$ cat src/rtl/alu_defs_pkg.sv
`default_nettype none
// ============================================================================
//  Package     : alu_defs_pkg
//  Description : Shared definitions for the ALU command sequencer: ALUOp
//                encodings, command opcodes, FSM states and the command
//                decode helper.
//  Revision    : 1.0 - initial release
// ============================================================================
package alu_defs_pkg;

  // ALUOp encodings understood by the 6-bit ALU ({Ainvert, Bnegate, op[1:0]})
  localparam logic [3:0] ALUOP_AND = 4'b0000;
  localparam logic [3:0] ALUOP_OR  = 4'b0001;
  localparam logic [3:0] ALUOP_ADD = 4'b0010;
  localparam logic [3:0] ALUOP_SUB = 4'b0110;
  localparam logic [3:0] ALUOP_NOR = 4'b1100;

  // Command opcodes on cmd_op; anything above CMD_NOR is illegal
  localparam logic [2:0] CMD_AND = 3'd0;
  localparam logic [2:0] CMD_OR  = 3'd1;
  localparam logic [2:0] CMD_ADD = 3'd2;
  localparam logic [2:0] CMD_SUB = 3'd3;
  localparam logic [2:0] CMD_NOR = 3'd4;

  typedef enum logic [1:0] {
    IDLE = 2'd0,
    EXEC = 2'd1,
    RESP = 2'd2
  } state_t;

  // arith marks ops whose CarryOut is meaningful to the consumer
  typedef struct packed {
    logic [3:0] alu_op;
    logic       carry_in;
    logic       err;
    logic       arith;
  } dec_t;

  function automatic dec_t decode_cmd(input logic [2:0] op);
    dec_t d;
    d.alu_op   = ALUOP_AND;
    d.carry_in = 1'b0;
    d.err      = 1'b0;
    d.arith    = 1'b0;
    case (op)
      CMD_AND: d.alu_op = ALUOP_AND;
      CMD_OR:  d.alu_op = ALUOP_OR;
      CMD_ADD: begin
        d.alu_op = ALUOP_ADD;
        d.arith  = 1'b1;
      end
      CMD_SUB: begin
        d.alu_op   = ALUOP_SUB;
        d.carry_in = 1'b1;
        d.arith    = 1'b1;
      end
      CMD_NOR: d.alu_op = ALUOP_NOR;
      default: d.err = 1'b1;
    endcase
    return d;
  endfunction

endpackage
`default_nettype wire

$ cat src/rtl/sync_fifo.sv
`default_nettype none
// ============================================================================
//  Module      : sync_fifo
//  Description : Single-clock show-ahead FIFO. Pointers wrap modulo DEPTH;
//                a separate occupancy count produces full and empty.
//  Revision    : 1.0 - initial release
// ============================================================================
module sync_fifo #(
  parameter int WIDTH = 15,
  parameter int DEPTH = 4
) (
  input  logic             clk,
  input  logic             reset,
  input  logic             i_push,
  input  logic [WIDTH-1:0] i_data,
  input  logic             i_pop,
  output logic [WIDTH-1:0] o_data,
  output logic             o_full,
  output logic             o_empty
);

  localparam int AW = $clog2(DEPTH);
  localparam int CW = AW + 1;

  logic [WIDTH-1:0] r_mem [DEPTH];
  logic [AW-1:0]    r_wr_ptr;
  logic [AW-1:0]    r_rd_ptr;
  logic [CW-1:0]    r_count;
  logic             w_do_push;
  logic             w_do_pop;

  // A push while full is dropped even if a pop happens in the same cycle
  assign o_full    = (r_count == CW'(DEPTH));
  assign o_empty   = (r_count == '0);
  assign w_do_push = i_push & ~o_full;
  assign w_do_pop  = i_pop & ~o_empty;
  assign o_data    = r_mem[r_rd_ptr];

  // Storage array; contents need no reset since count gates visibility
  always_ff @(posedge clk) begin
    if (w_do_push) r_mem[r_wr_ptr] <= i_data;
  end

  // Pointer and occupancy bookkeeping
  always_ff @(posedge clk or posedge reset) begin
    if (reset) begin
      r_wr_ptr <= '0;
      r_rd_ptr <= '0;
      r_count  <= '0;
    end else begin
      if (w_do_push) r_wr_ptr <= r_wr_ptr + AW'(1);
      if (w_do_pop)  r_rd_ptr <= r_rd_ptr + AW'(1);
      case ({w_do_push, w_do_pop})
        2'b10:   r_count <= r_count + CW'(1);
        2'b01:   r_count <= r_count - CW'(1);
        default: r_count <= r_count;
      endcase
    end
  end

endmodule
`default_nettype wire

$ cat src/rtl/alu_cmd_sequencer.sv
`default_nettype none
// ============================================================================
//  Module      : alu_cmd_sequencer
//  Description : Issue stage for the 6-bit combinational ALU. Buffers
//                commands, drives the ALU from registers, captures the
//                result and returns it in order over valid/ready.
//                Optional macro ALU_SEQ_STATS_EN adds a saturating
//                completed-response counter on rsp_count.
//  Revision    : 1.0 - initial release
// ============================================================================
module alu_cmd_sequencer
  import alu_defs_pkg::*;
#(
  parameter int W     = 6,
  parameter int DEPTH = 4
`ifdef ALU_SEQ_STATS_EN
  ,
  parameter int CNT_W = 8
`endif
) (
  input  logic         clk,
  input  logic         reset,
  input  logic         cmd_valid,
  output logic         cmd_ready,
  input  logic [2:0]   cmd_op,
  input  logic [W-1:0] cmd_a,
  input  logic [W-1:0] cmd_b,
  output logic [W-1:0] alu_a,
  output logic [W-1:0] alu_b,
  output logic         alu_carry_in,
  output logic [3:0]   alu_op,
  input  logic [W-1:0] alu_result,
  input  logic         alu_carry_out,
  output logic         rsp_valid,
  input  logic         rsp_ready,
  output logic [W-1:0] rsp_result,
  output logic         rsp_carry,
  output logic         rsp_zero,
  output logic         rsp_err
`ifdef ALU_SEQ_STATS_EN
  ,
  output logic [CNT_W-1:0] rsp_count
`endif
);

  localparam int FW = 2 * W + 3;

  state_t         r_state;
  state_t         w_next;
  logic           w_pop;
  logic           w_capture;
  logic           w_full;
  logic           w_empty;
  logic [FW-1:0]  w_head;
  logic [2:0]     w_head_op;
  logic [W-1:0]   w_head_a;
  logic [W-1:0]   w_head_b;
  dec_t           w_dec;

  logic [W-1:0]   r_alu_a;
  logic [W-1:0]   r_alu_b;
  logic           r_alu_ci;
  logic [3:0]     r_alu_op;
  logic           r_err;
  logic           r_arith;
  logic           r_rsp_valid;
  logic [W-1:0]   r_rsp_result;
  logic           r_rsp_carry;
  logic           r_rsp_zero;
  logic           r_rsp_err;

  assign cmd_ready = ~w_full;

  sync_fifo #(
    .WIDTH (FW),
    .DEPTH (DEPTH)
  ) u_fifo (
    .clk     (clk),
    .reset   (reset),
    .i_push  (cmd_valid & cmd_ready),
    .i_data  ({cmd_op, cmd_a, cmd_b}),
    .i_pop   (w_pop),
    .o_data  (w_head),
    .o_full  (w_full),
    .o_empty (w_empty)
  );

  assign {w_head_op, w_head_a, w_head_b} = w_head;
  assign w_dec = decode_cmd(w_head_op);

  // FSM state register
  always_ff @(posedge clk or posedge reset) begin
    if (reset) r_state <= IDLE;
    else       r_state <= w_next;
  end

  // Next state plus pop/capture strobes
  always_comb begin
    w_next    = r_state;
    w_pop     = 1'b0;
    w_capture = 1'b0;
    case (r_state)
      IDLE: begin
        if (!w_empty) begin
          w_pop  = 1'b1;
          w_next = EXEC;
        end
      end
      EXEC: begin
        w_capture = 1'b1;
        w_next    = RESP;
      end
      RESP: begin
        if (rsp_ready) begin
          w_pop  = ~w_empty;
          w_next = w_empty ? IDLE : EXEC;
        end
      end
      default: w_next = IDLE;
    endcase
  end

  // ALU drive registers: loaded on pop, held otherwise
  always_ff @(posedge clk or posedge reset) begin
    if (reset) begin
      r_alu_a  <= '0;
      r_alu_b  <= '0;
      r_alu_ci <= 1'b0;
      r_alu_op <= ALUOP_AND;
      r_err    <= 1'b0;
      r_arith  <= 1'b0;
    end else if (w_pop) begin
      r_alu_a  <= w_dec.err ? '0 : w_head_a;
      r_alu_b  <= w_dec.err ? '0 : w_head_b;
      r_alu_ci <= w_dec.carry_in;
      r_alu_op <= w_dec.alu_op;
      r_err    <= w_dec.err;
      r_arith  <= w_dec.arith;
    end
  end

  // Response capture at the end of EXEC; valid drops on handshake
  always_ff @(posedge clk or posedge reset) begin
    if (reset) begin
      r_rsp_valid  <= 1'b0;
      r_rsp_result <= '0;
      r_rsp_carry  <= 1'b0;
      r_rsp_zero   <= 1'b0;
      r_rsp_err    <= 1'b0;
    end else if (w_capture) begin
      r_rsp_valid  <= 1'b1;
      r_rsp_result <= r_err ? '0 : alu_result;
      r_rsp_carry  <= r_arith & ~r_err & alu_carry_out;
      r_rsp_zero   <= r_err | (alu_result == '0);
      r_rsp_err    <= r_err;
    end else if (r_rsp_valid && rsp_ready) begin
      r_rsp_valid  <= 1'b0;
    end
  end

  assign alu_a        = r_alu_a;
  assign alu_b        = r_alu_b;
  assign alu_carry_in = r_alu_ci;
  assign alu_op       = r_alu_op;
  assign rsp_valid    = r_rsp_valid;
  assign rsp_result   = r_rsp_result;
  assign rsp_carry    = r_rsp_carry;
  assign rsp_zero     = r_rsp_zero;
  assign rsp_err      = r_rsp_err;

`ifdef ALU_SEQ_STATS_EN
  logic [CNT_W-1:0] r_rsp_count;

  // Completed-response counter, sticks at all-ones
  always_ff @(posedge clk or posedge reset) begin
    if (reset) r_rsp_count <= '0;
    else if (r_rsp_valid && rsp_ready && (r_rsp_count != '1))
      r_rsp_count <= r_rsp_count + CNT_W'(1);
  end

  assign rsp_count = r_rsp_count;
`endif

endmodule
`default_nettype wire

$ cat config.mk
export PLATFORM = asap7
export DESIGN_NAME = alu_cmd_sequencer
export DESIGN_NICKNAME = d
export VERILOG_FILES = /design/src/rtl/alu_defs_pkg.sv /design/src/rtl/sync_fifo.sv /design/src/rtl/alu_cmd_sequencer.sv
export SDC_FILE = /design/constraint.sdc
export NUM_CORES = 1
export LEC_CHECK = 0
export BUFFER_PORTS_ARGS = -buffer_cell BUFx2_ASAP7_75t_R
export CORE_MARGIN = 2
export CORE_UTILIZATION = 40
export CORNER = TC
export CTS_CLUSTER_SIZE = 14
export DETAILED_ROUTE_END_ITERATION = 7
export GPL_TIMING_DRIVEN = 1
export PLACE_DENSITY = 0.6
export SYNTH_ARGS = -nofsm -noshare
export SYNTH_HDL_FRONTEND = slang
export SYNTH_SLANG_ARGS = --single-unit
$ cat constraint.sdc
# times in ps, capacitances in fF
create_clock -name clk -period 310 [get_ports clk]
set_input_delay 15.5 -clock clk [delete_from_list [all_inputs] [get_ports clk]]
set_output_delay 15.5 -clock clk [all_outputs]
set_load 2 [all_outputs]
==> impl_metrics.toml, run 1 <==
[drt]
m4_length_um = 66
vias_per_cell = 6.11
m3_length_um = 534
drt_iter0_markers = 128
wl_m2_um = 541
drt_wl_total_um = 1190
route.detailed.drc = 0
detail-route-antenna-nets = 0
vias = 4280
wl_per_cell_um = 1.69
drt_pass1_iterations = 4

[die]
dieWidth_um = 16.6
die_area_sq_um = 277
start_util = 0.410
num_rows = 46
die_h_um = 16.6
core_area_sq_um = 156
io_pins = 54

[placement]
port_buffers = 53
gp_congestion = 0.541
place_ws_ps = 43.4
detailed_place_hpwl_um = 827

[final_layout]
final_nets = 630
layout-drive-gt1-share = 0.291
fin_util = 0.488
regArea_sq_um = 31.5
multiInputGateArea_sq_um = 26.7
n_antenna_cell = 0
fill_cells = 835
area_delta_synth_final_pct = 19.2

[clock_tree]
numCtsBuffers = 9
cts_buffer_depth = 2
cts_root_buffer = "BUFx4"
ctsResizeCount = 0
post-cts-setup-buffers = 0
ctsHtreeMaxLevel = 3
tritoncts = "done"
clock_sinks = 97
hold_buffers = 52
clock_latency_ps = 66
clkTransAtPathRegs_ps = 27

[sta]
setup_viol = 0
rsz0062_at_grt = "false"
worstMarginPinSlew_ps = 139
slew_violations = 0
max_freq_ghz = 3.67
relSlewSlack = 0.566
period_minus_slack_ps = 272
fin_worst_skew_ps = 5.10
period_share = 0.878
setup_ws_ps = 37.7
hold_viol = 0
fin_tns_setup_ps = 0

[global_routing]
grt_pass1_vias = 3898
grt_overflow_total = 0
grt_util_all_layers = 0.0531
grt_max_degree = 48
grt_first_pass_wirelength_um = 1940

[worst_setup_path]
r2r_start = "u_fifo.r_count[1]"
worst-path-buf-inv = 1
critPathTopFamily = "simple AND/OR/NAND/NOR gates"
crit_chain = "AND2x2, AOI21x1, AND3x1, BUFx6f, NOR2x1, AO21x1"
cp.arrival_ps = 334
rrSetupSlack_ps = 38
worstPathMaxFanout = 30
critPathMaxStageDelay_ps = 73
startpoint_type = "flip-flop"
worstSetupPathType = "flip-flop to flip-flop"
rr_worst_depth = 6
worstReg2RegEnd = "u_fifo.r_mem[0][7]"
cp.required_ps = 372
crit_path_start = "u_fifo.r_count[1]"
critPathSlowestCell = "DFFASRHQNx1"
crit_path_end_kind = "flip-flop"

[logic_synthesis]
synthArstFlopShare = 0.381
avgSynthCellArea_sq_um = 0.137
synth.area.top_cells = "DFFHQNx1, DFFASRHQNx1, AO21x1, NOR2x1, OA211x2"
synth_top_cell_area_share = 0.273
ys_ff_latch = 97
ys_warn_count = 1
syn_inst = 466
yosysSeqAreaShare = 0.493
synth_most_common_cell = "AO21x1"
netlist_area_sq_um = 64.0
synth_commonest_cells = "AO21x1, NOR2x1, INVx1"
synth_area_leader_cell = "DFFHQNx1"
synth_cell_types = 28
dominantRegCellSynth = "DFFHQNx1"

[hold_path]
min_from = "cmd_op[2]"
whs_endpoint = "u_fifo.r_mem[3][14]"
hold_path_depth = 4
hp-class = "input port to flip-flop"

[run_status]
outcome = "complete, no violations"

[power_and_ir_drop]
p_leak_nw = 53.6
ir_drop_v = 0.00643
finalPower_mw = 1.98
p_per_area_mw_per_mm2 = 25900

[run]
maxCapViolations = 0
## sequential cells by signal, summed over array words and instances (netlist names), 2 cells and up
register,cells
u_fifo.r_mem,60
alu_a,6
alu_b,6
rsp_result,6
alu_op,3
u_fifo.r_count,3
r_state,2
u_fifo.r_rd_ptr,2
u_fifo.r_wr_ptr,2
## kinds of logic (layout without fill, tap and decap cells)
| kind of cell | Yosys count | after routing | synth area share |
|---|---|---|---|
| other | 1 | 37 | 0.000684 |
| AO/OA/AOI/OAI | 137 | 137 | 0.223 |
| XOR/XNOR | 6 | 6 | 0.0150 |
| AND/OR/NAND/NOR | 129 | 129 | 0.179 |
| flip-flops | 97 | 97 | 0.493 |
| buffers and inverters | 96 | 203 | 0.0898 |
## power by group
group	internal, mW	switching [mW]	total [mW]
logic	0.472	0.508	0.980
registers	0.672	0.132	0.804
clock network	0.0742	0.118	0.192
total	1.22	0.758	1.98
## cell usage in the layout, fill, tap and decap left out, drive strengths merged, types with 3 or more instances in the layout
cell type,netlist,routed
AND2,4,4
AND3,12,12
AO21,73,73
AOI21,3,3
BUF,29,133
DFFASRHQN,37,37
DFFHQN,60,60
INV,67,70
NAND2,33,33
NOR2,69,69
OA211,30,30
OAI21,16,16
OAI22,12,12
OR3,6,6
TIEHI,1,37
XNOR2,6,6
## tightest hold or removal path, stage by stage
cell    delay [ps]
BUFx2           15
BUFx2           17
BUFx2           20
AO21x1          21
## layout make-up
| type | count | share of cell area |
|---|---|---|
| sequential | 97 | 0.413 |
| clock inverter | 3 | 0.00287 |
| clock buffer | 13 | 0.0168 |
| inverter | 67 | 0.0388 |
| multi-input combinational | 272 | 0.350 |
| timing repair buffer | 120 | 0.122 |
| tap | 92 | 0.0352 |
| tie | 37 | 0.0212 |
## metrics by stage
stage          instance area (sq um)  hold WS [ps]  instances
3_3_place_gp                    70.9          34.0        632
6_report                        76.3          5.80        701
3_5_place_dp                    70.9          34.0        632
2_1_floorplan                   65.6          12.3        502
5_1_grt                         76.3          1.06        701
4_1_cts                         76.2          3.34        700
## worst max path at each step
stage                         endpoint  cells past startpoint
floorplan                     alu_a[5]                      7
global placement              alu_b[0]                      6
detailed placement            alu_b[0]                      6
CTS                           alu_b[0]                      6
global route                  alu_b[0]                      6
finish              u_fifo.r_mem[0][7]                      6
## layer usage
layer,vias to the layer above,track usage,share of wire
M4,39,0.0119,0.056
M1,1755,-,-
M3,173,0.0952,0.45
M7,-,0,0
M5,0,0.0216,0.035
M6,0,0,0
M2,2313,0.131,0.46
Note: power is estimated with default switching activity, not from simulation.
==> inputs of run 2 (changes only) <==
PLACE_DENSITY = 0.62   (was 0.6)
clock period = 250 ps   (was 310 ps; I/O delays follow)
==> impl_metrics.toml, run 2 (synthesis gave the netlist of run 1 again) <==
[sta]
holdWs_ps = 4.46
setup_viol = 7
rsz0062_at_grt = "true"
fin_worst_skew_ps = 4.39
setup_ws_ps = -11.3
relSlewSlack = 0.623
hold_viol = 0
slew_violations = 0
fin_tns_setup_ps = -39.4
max_freq_ghz = 3.83
worstMarginPinSlew_ps = 121
period_share = 1.05
period_minus_slack_ps = 261

[global_routing]
grt_overflow_total = 0
grt_pass1_vias = 4115
grt_util_all_layers = 0.0529
grtUsagem3 = 0.0955
grt_first_pass_wirelength_um = 1970
grt_max_degree = 50
busiest_layer = "M2"
grtUsagem4 = 0.0138
m2_usage = 0.130

[drt]
drt_iter0_markers = 105
detail-route-antenna-nets = 0
vias_per_cell = 6.08
wl_per_cell_um = 1.67
drt_wl_total_um = 1220
drt_pass1_iterations = 4
route.detailed.drc = 0
vias = 4450

[final_layout]
post-route-cell-area_sq_um = 80.4
n_antenna_cell = 0
final_nets = 661
largest-register = "u_fifo.r_mem"
area_delta_synth_final_pct = 25.6
mostFrequentLayoutCells = "BUFx2, AO21x1, NOR2x1"
fill_cells = 841
layout_commonest_cell = "BUFx2"
fin_util = 0.514
layout-drive-gt1-share = 0.339
largest_reg_flops = 60

[clock_tree]
ctsHtreeMaxLevel = 3
clock_latency_ps = 66
clock_sinks = 97
cts_root_buffer = "BUFx4"
clkTransAtPathRegs_ps = 28
cts_buffer_depth = 2
numCtsBuffers = 9
tritoncts = "done"

[die]
num_rows = 46
start_util = 0.410
dieWidth_um = 16.6
die_h_um = 16.6
core_area_sq_um = 156
io_pins = 54
die_area_sq_um = 277

[worst_setup_path]
worstSetupPathType = "flip-flop to flip-flop"
cp.arrival_ps = 308
crit_path_end_kind = "flip-flop"
worstPathMaxFanout = 49
cp.required_ps = 297
startpoint_type = "flip-flop"

[run_status]
outcome = "complete, but fails checks"
violations = "setup timing"

[placement]
gp_congestion = 0.541
placed_area_sq_um = 72.1
port_buffers = 53
detailed_place_hpwl_um = 829

[hold_path]
hp-class = "input port to flip-flop"

[run]
maxCapViolations = 0

[power_and_ir_drop]
p_per_area_mw_per_mm2 = 32500
ir_drop_v = 0.00813
finalPower_mw = 2.61
p_leak_nw = 59.4
[run 2: cell types whose count changed in the layout (fill, tap and decap cells not counted), sizes merged]
cell / before / now
BUF: 133 / 165
INV: 70 / 69
[run 2: layer usage]
| metal | vias up | routed length [um] |
|---|---|---|
| M5 | 0 | 36 |
| M4 | 35 | 86 |
| M3 | 190 | 560 |
| M7 | - | 0 |
| M2 | 2408 | 538 |
| M6 | 0 | 0 |
| M1 | 1817 | - |
[run 2: critical path, cell delays in order (launching register included)]
cell,delay (ps)
DFFASRHQNx1,63
BUFx6f,29
BUFx10,33
NAND2x1,30
OA211x2,32
OAI21x1,11
OAI22x1,17
[run 2: path summary, 6_finish.rpt]
check / slack [ps] / end / cells after the start / start
setup / recovery: -11 / alu_a[1] / 6 / u_fifo.r_rd_ptr[0]
hold / removal: 4 / r_state[1] / 5 / rsp_ready
setup reg to reg: -11 / alu_a[1] / 6 / u_fifo.r_rd_ptr[0]
hold reg to reg: 56 / alu_a[1] / 1 / alu_a[1]
max in group asynchronous: 201 / u_fifo.r_count[2] / 5 / reset
min in group asynchronous: 10 / rsp_result[2] / 5 / reset
[run 2: what timing repair did]
item / CTS / global route
setup endpoints to repair: 5 / 61
pin swaps: 1 / 2
gates cloned: 0 / 1
endpoints found under the hold margin: 108 / 13
resized for setup: 0 / 17
hold buffers: 59 / 7
setup buffers: 1 / 5
[run 2: metrics by stage]
stage | worst slack (ps) | cells
floorplan | -8.82 | 502
global placement | 1.73 | 643
detailed placement | 0.544 | 643
CTS | 0.800 | 719
global route | -12.7 | 732
finish | -11.3 | 732
[run 2: area by class of cell]
cell class,count,area (sq um),share of cell area
Clock buffer,14,1.88,0.0234
Clock inverter,2,0.175,0.00218
Inverter,67,2.97,0.0370
Multi-Input combinational cell,272,27.3,0.339
Sequential cell,97,31.5,0.392
Tap cell,92,2.68,0.0334
Tie cell,37,1.62,0.0201
Timing Repair Buffer,151,12.3,0.153
[run 2: power breakdown]
group          internal, mW  total [mW]  leakage (nW)  switching (mW)
sequential            0.833        1.00          19.9           0.168
combinational         0.661        1.31          36.8           0.651
clock                 0.146       0.297          2.68           0.151
total                  1.64        2.61          59.4           0.970
==> inputs of run 3 (changes only) <==
CTS_BUF_LIST = BUFx16f_ASAP7_75t_R   (was unset)
SKIP_LAST_GASP = 1   (was unset)
==> impl_metrics.toml, run 3 (synthesis gave the netlist of run 1 again) <==
[sta]
setup_viol = 0
period_share = 1.00
max_freq_ghz = 4.00
relSlewSlack = 0.619
period_minus_slack_ps = 250
holdWs_ps = -1.33
rsz0062_at_grt = "true"
worstMarginPinSlew_ps = 122
fin_tns_setup_ps = 0
hold_viol = 2
fin_worst_skew_ps = 6.08
slew_violations = 0

[clock_tree]
clkTransAtPathRegs_ps = 12
ctsHtreeMaxLevel = 3
clock_sinks = 97
tritoncts = "done"
numCtsBuffers = 9
clock_latency_ps = 50
cts_root_buffer = "BUFx16f"
cts_buffer_depth = 2

[final_layout]
n_antenna_cell = 0
final_nets = 615
regArea_sq_um = 31.5
fin_util = 0.498
layout-drive-gt1-share = 0.278
multiInputGateArea_sq_um = 26.9
fill_cells = 814
largest-register = "u_fifo.r_mem"
layout_commonest_cell = "BUFx2"
largest_reg_flops = 60
post-route-cell-area_sq_um = 77.9
mostFrequentLayoutCells = "BUFx2, AO21x1, NOR2x1"
area_delta_synth_final_pct = 21.7

[worst_setup_path]
crit_path_end_kind = "flip-flop"
crit_path_start = "u_fifo.r_rd_ptr[0]"
startpoint_type = "flip-flop"
r2r_start = "u_fifo.r_rd_ptr[0]"
worstSetupPathType = "flip-flop to flip-flop"
worstReg2RegEnd = "alu_op[2]"
rr_worst_depth = 7
worstPathMaxFanout = 14
rrSetupSlack_ps = 0.002
cp.required_ps = 278
cp.arrival_ps = 278

[hold_path]
hp-class = "input port to asynchronous set/reset pin"

[global_routing]
grt_first_pass_wirelength_um = 1930
grt_overflow_total = 0
grt_pass1_vias = 3997
grtUsagem4 = 0.0138
grt_max_degree = 50
busiest_layer = "M2"
grtUsagem3 = 0.0938
m2_usage = 0.128
grt_util_all_layers = 0.0522

[drt]
detail-route-antenna-nets = 0
route.detailed.drc = 0
wl_per_cell_um = 1.70
drt_wl_total_um = 1170
drt_iter0_markers = 94
vias_per_cell = 6.10
drt_pass1_iterations = 2
vias = 4186

[die]
die_area_sq_um = 277
die_h_um = 16.6
io_pins = 54
core_area_sq_um = 156
dieWidth_um = 16.6
start_util = 0.410
num_rows = 46

[run_status]
outcome = "complete, but fails checks"
violations = "hold timing"

[power_and_ir_drop]
p_per_area_mw_per_mm2 = 34700
p_leak_nw = 57.8
ir_drop_v = 0.00818

[placement]
port_buffers = 53
detailed_place_hpwl_um = 829
gp_congestion = 0.541
placed_area_sq_um = 72.1

[run]
maxCapViolations = 0
==> run 3: cell types whose count changed in the layout (fill, tap and decap cells not counted), sizes merged <==
| cell | change |
|---|---|
| BUF | -51 |
| INV | +5 |
==> run 3: worst max path at each step <==
stage | endpoint | slack, ps | depth (start not counted)
after floorplan | alu_a[0] | -9 | 7
after global placement | alu_b[4] | 2 | 6
after detailed placement | alu_b[2] | 0.5 | 6
after CTS | u_fifo.r_mem[1][0] | 3 | 6
after global routing | alu_op[2] | -5 | 7
final | alu_op[2] | 0.002 | 7
==> run 3: what timing repair did <==
item	CTS	global route
hold endpoints to repair	70	0
hold buffers	25	0
gates cloned	0	0
pin swaps	1	1
gates resized for setup	0	10
endpoints found under the setup margin	3	50
setup buffers	1	1
==> run 3: cell type report <==
type / count / share of cell area
sequential: 97 / 0.405
multi-input combinational: 272 / 0.346
timing repair buffer: 105 / 0.113
inverter: 67 / 0.0382
clock buffer: 9 / 0.0371
tap: 92 / 0.0345
tie: 37 / 0.0208
clock inverter: 7 / 0.00562
==> run 3: per-stage QoR <==
step           instances  total power, mW  hold WS [ps]  setup WS (ps)
5_1_grt              686             2.81          2.32          -5.40
3_3_place_gp         643             2.25          31.0           1.73
6_report             686             2.71         -1.33        0.00175
3_5_place_dp         643             2.26          31.3          0.544
4_1_cts              685             2.70          3.49           3.40
2_1_floorplan        502             2.09          9.27          -8.82
==> run 3: critical path, cell delays in order (launching register included) <==
cell and delay, ps:
DFFASRHQNx1 57, BUFx6f 27, NAND2x1 10, OA211x2 37
BUFx3 20, NOR2x1 17, AND4x1 36, AO221x1 23
==> run 3: power breakdown <==
| group | internal [mW] | switching, mW |
|---|---|---|
| Sequential | 0.841 | 0.165 |
| Combinational | 0.628 | 0.638 |
| Clock | 0.255 | 0.178 |
| Total | 1.72 | 0.981 |
==> run 3: per-layer routing <==
metal,wire (um),vias up
M7,0,-
M2,534,2287
M6,0,0
M1,-,1725
M5,34,0
M4,61,34
M3,536,140
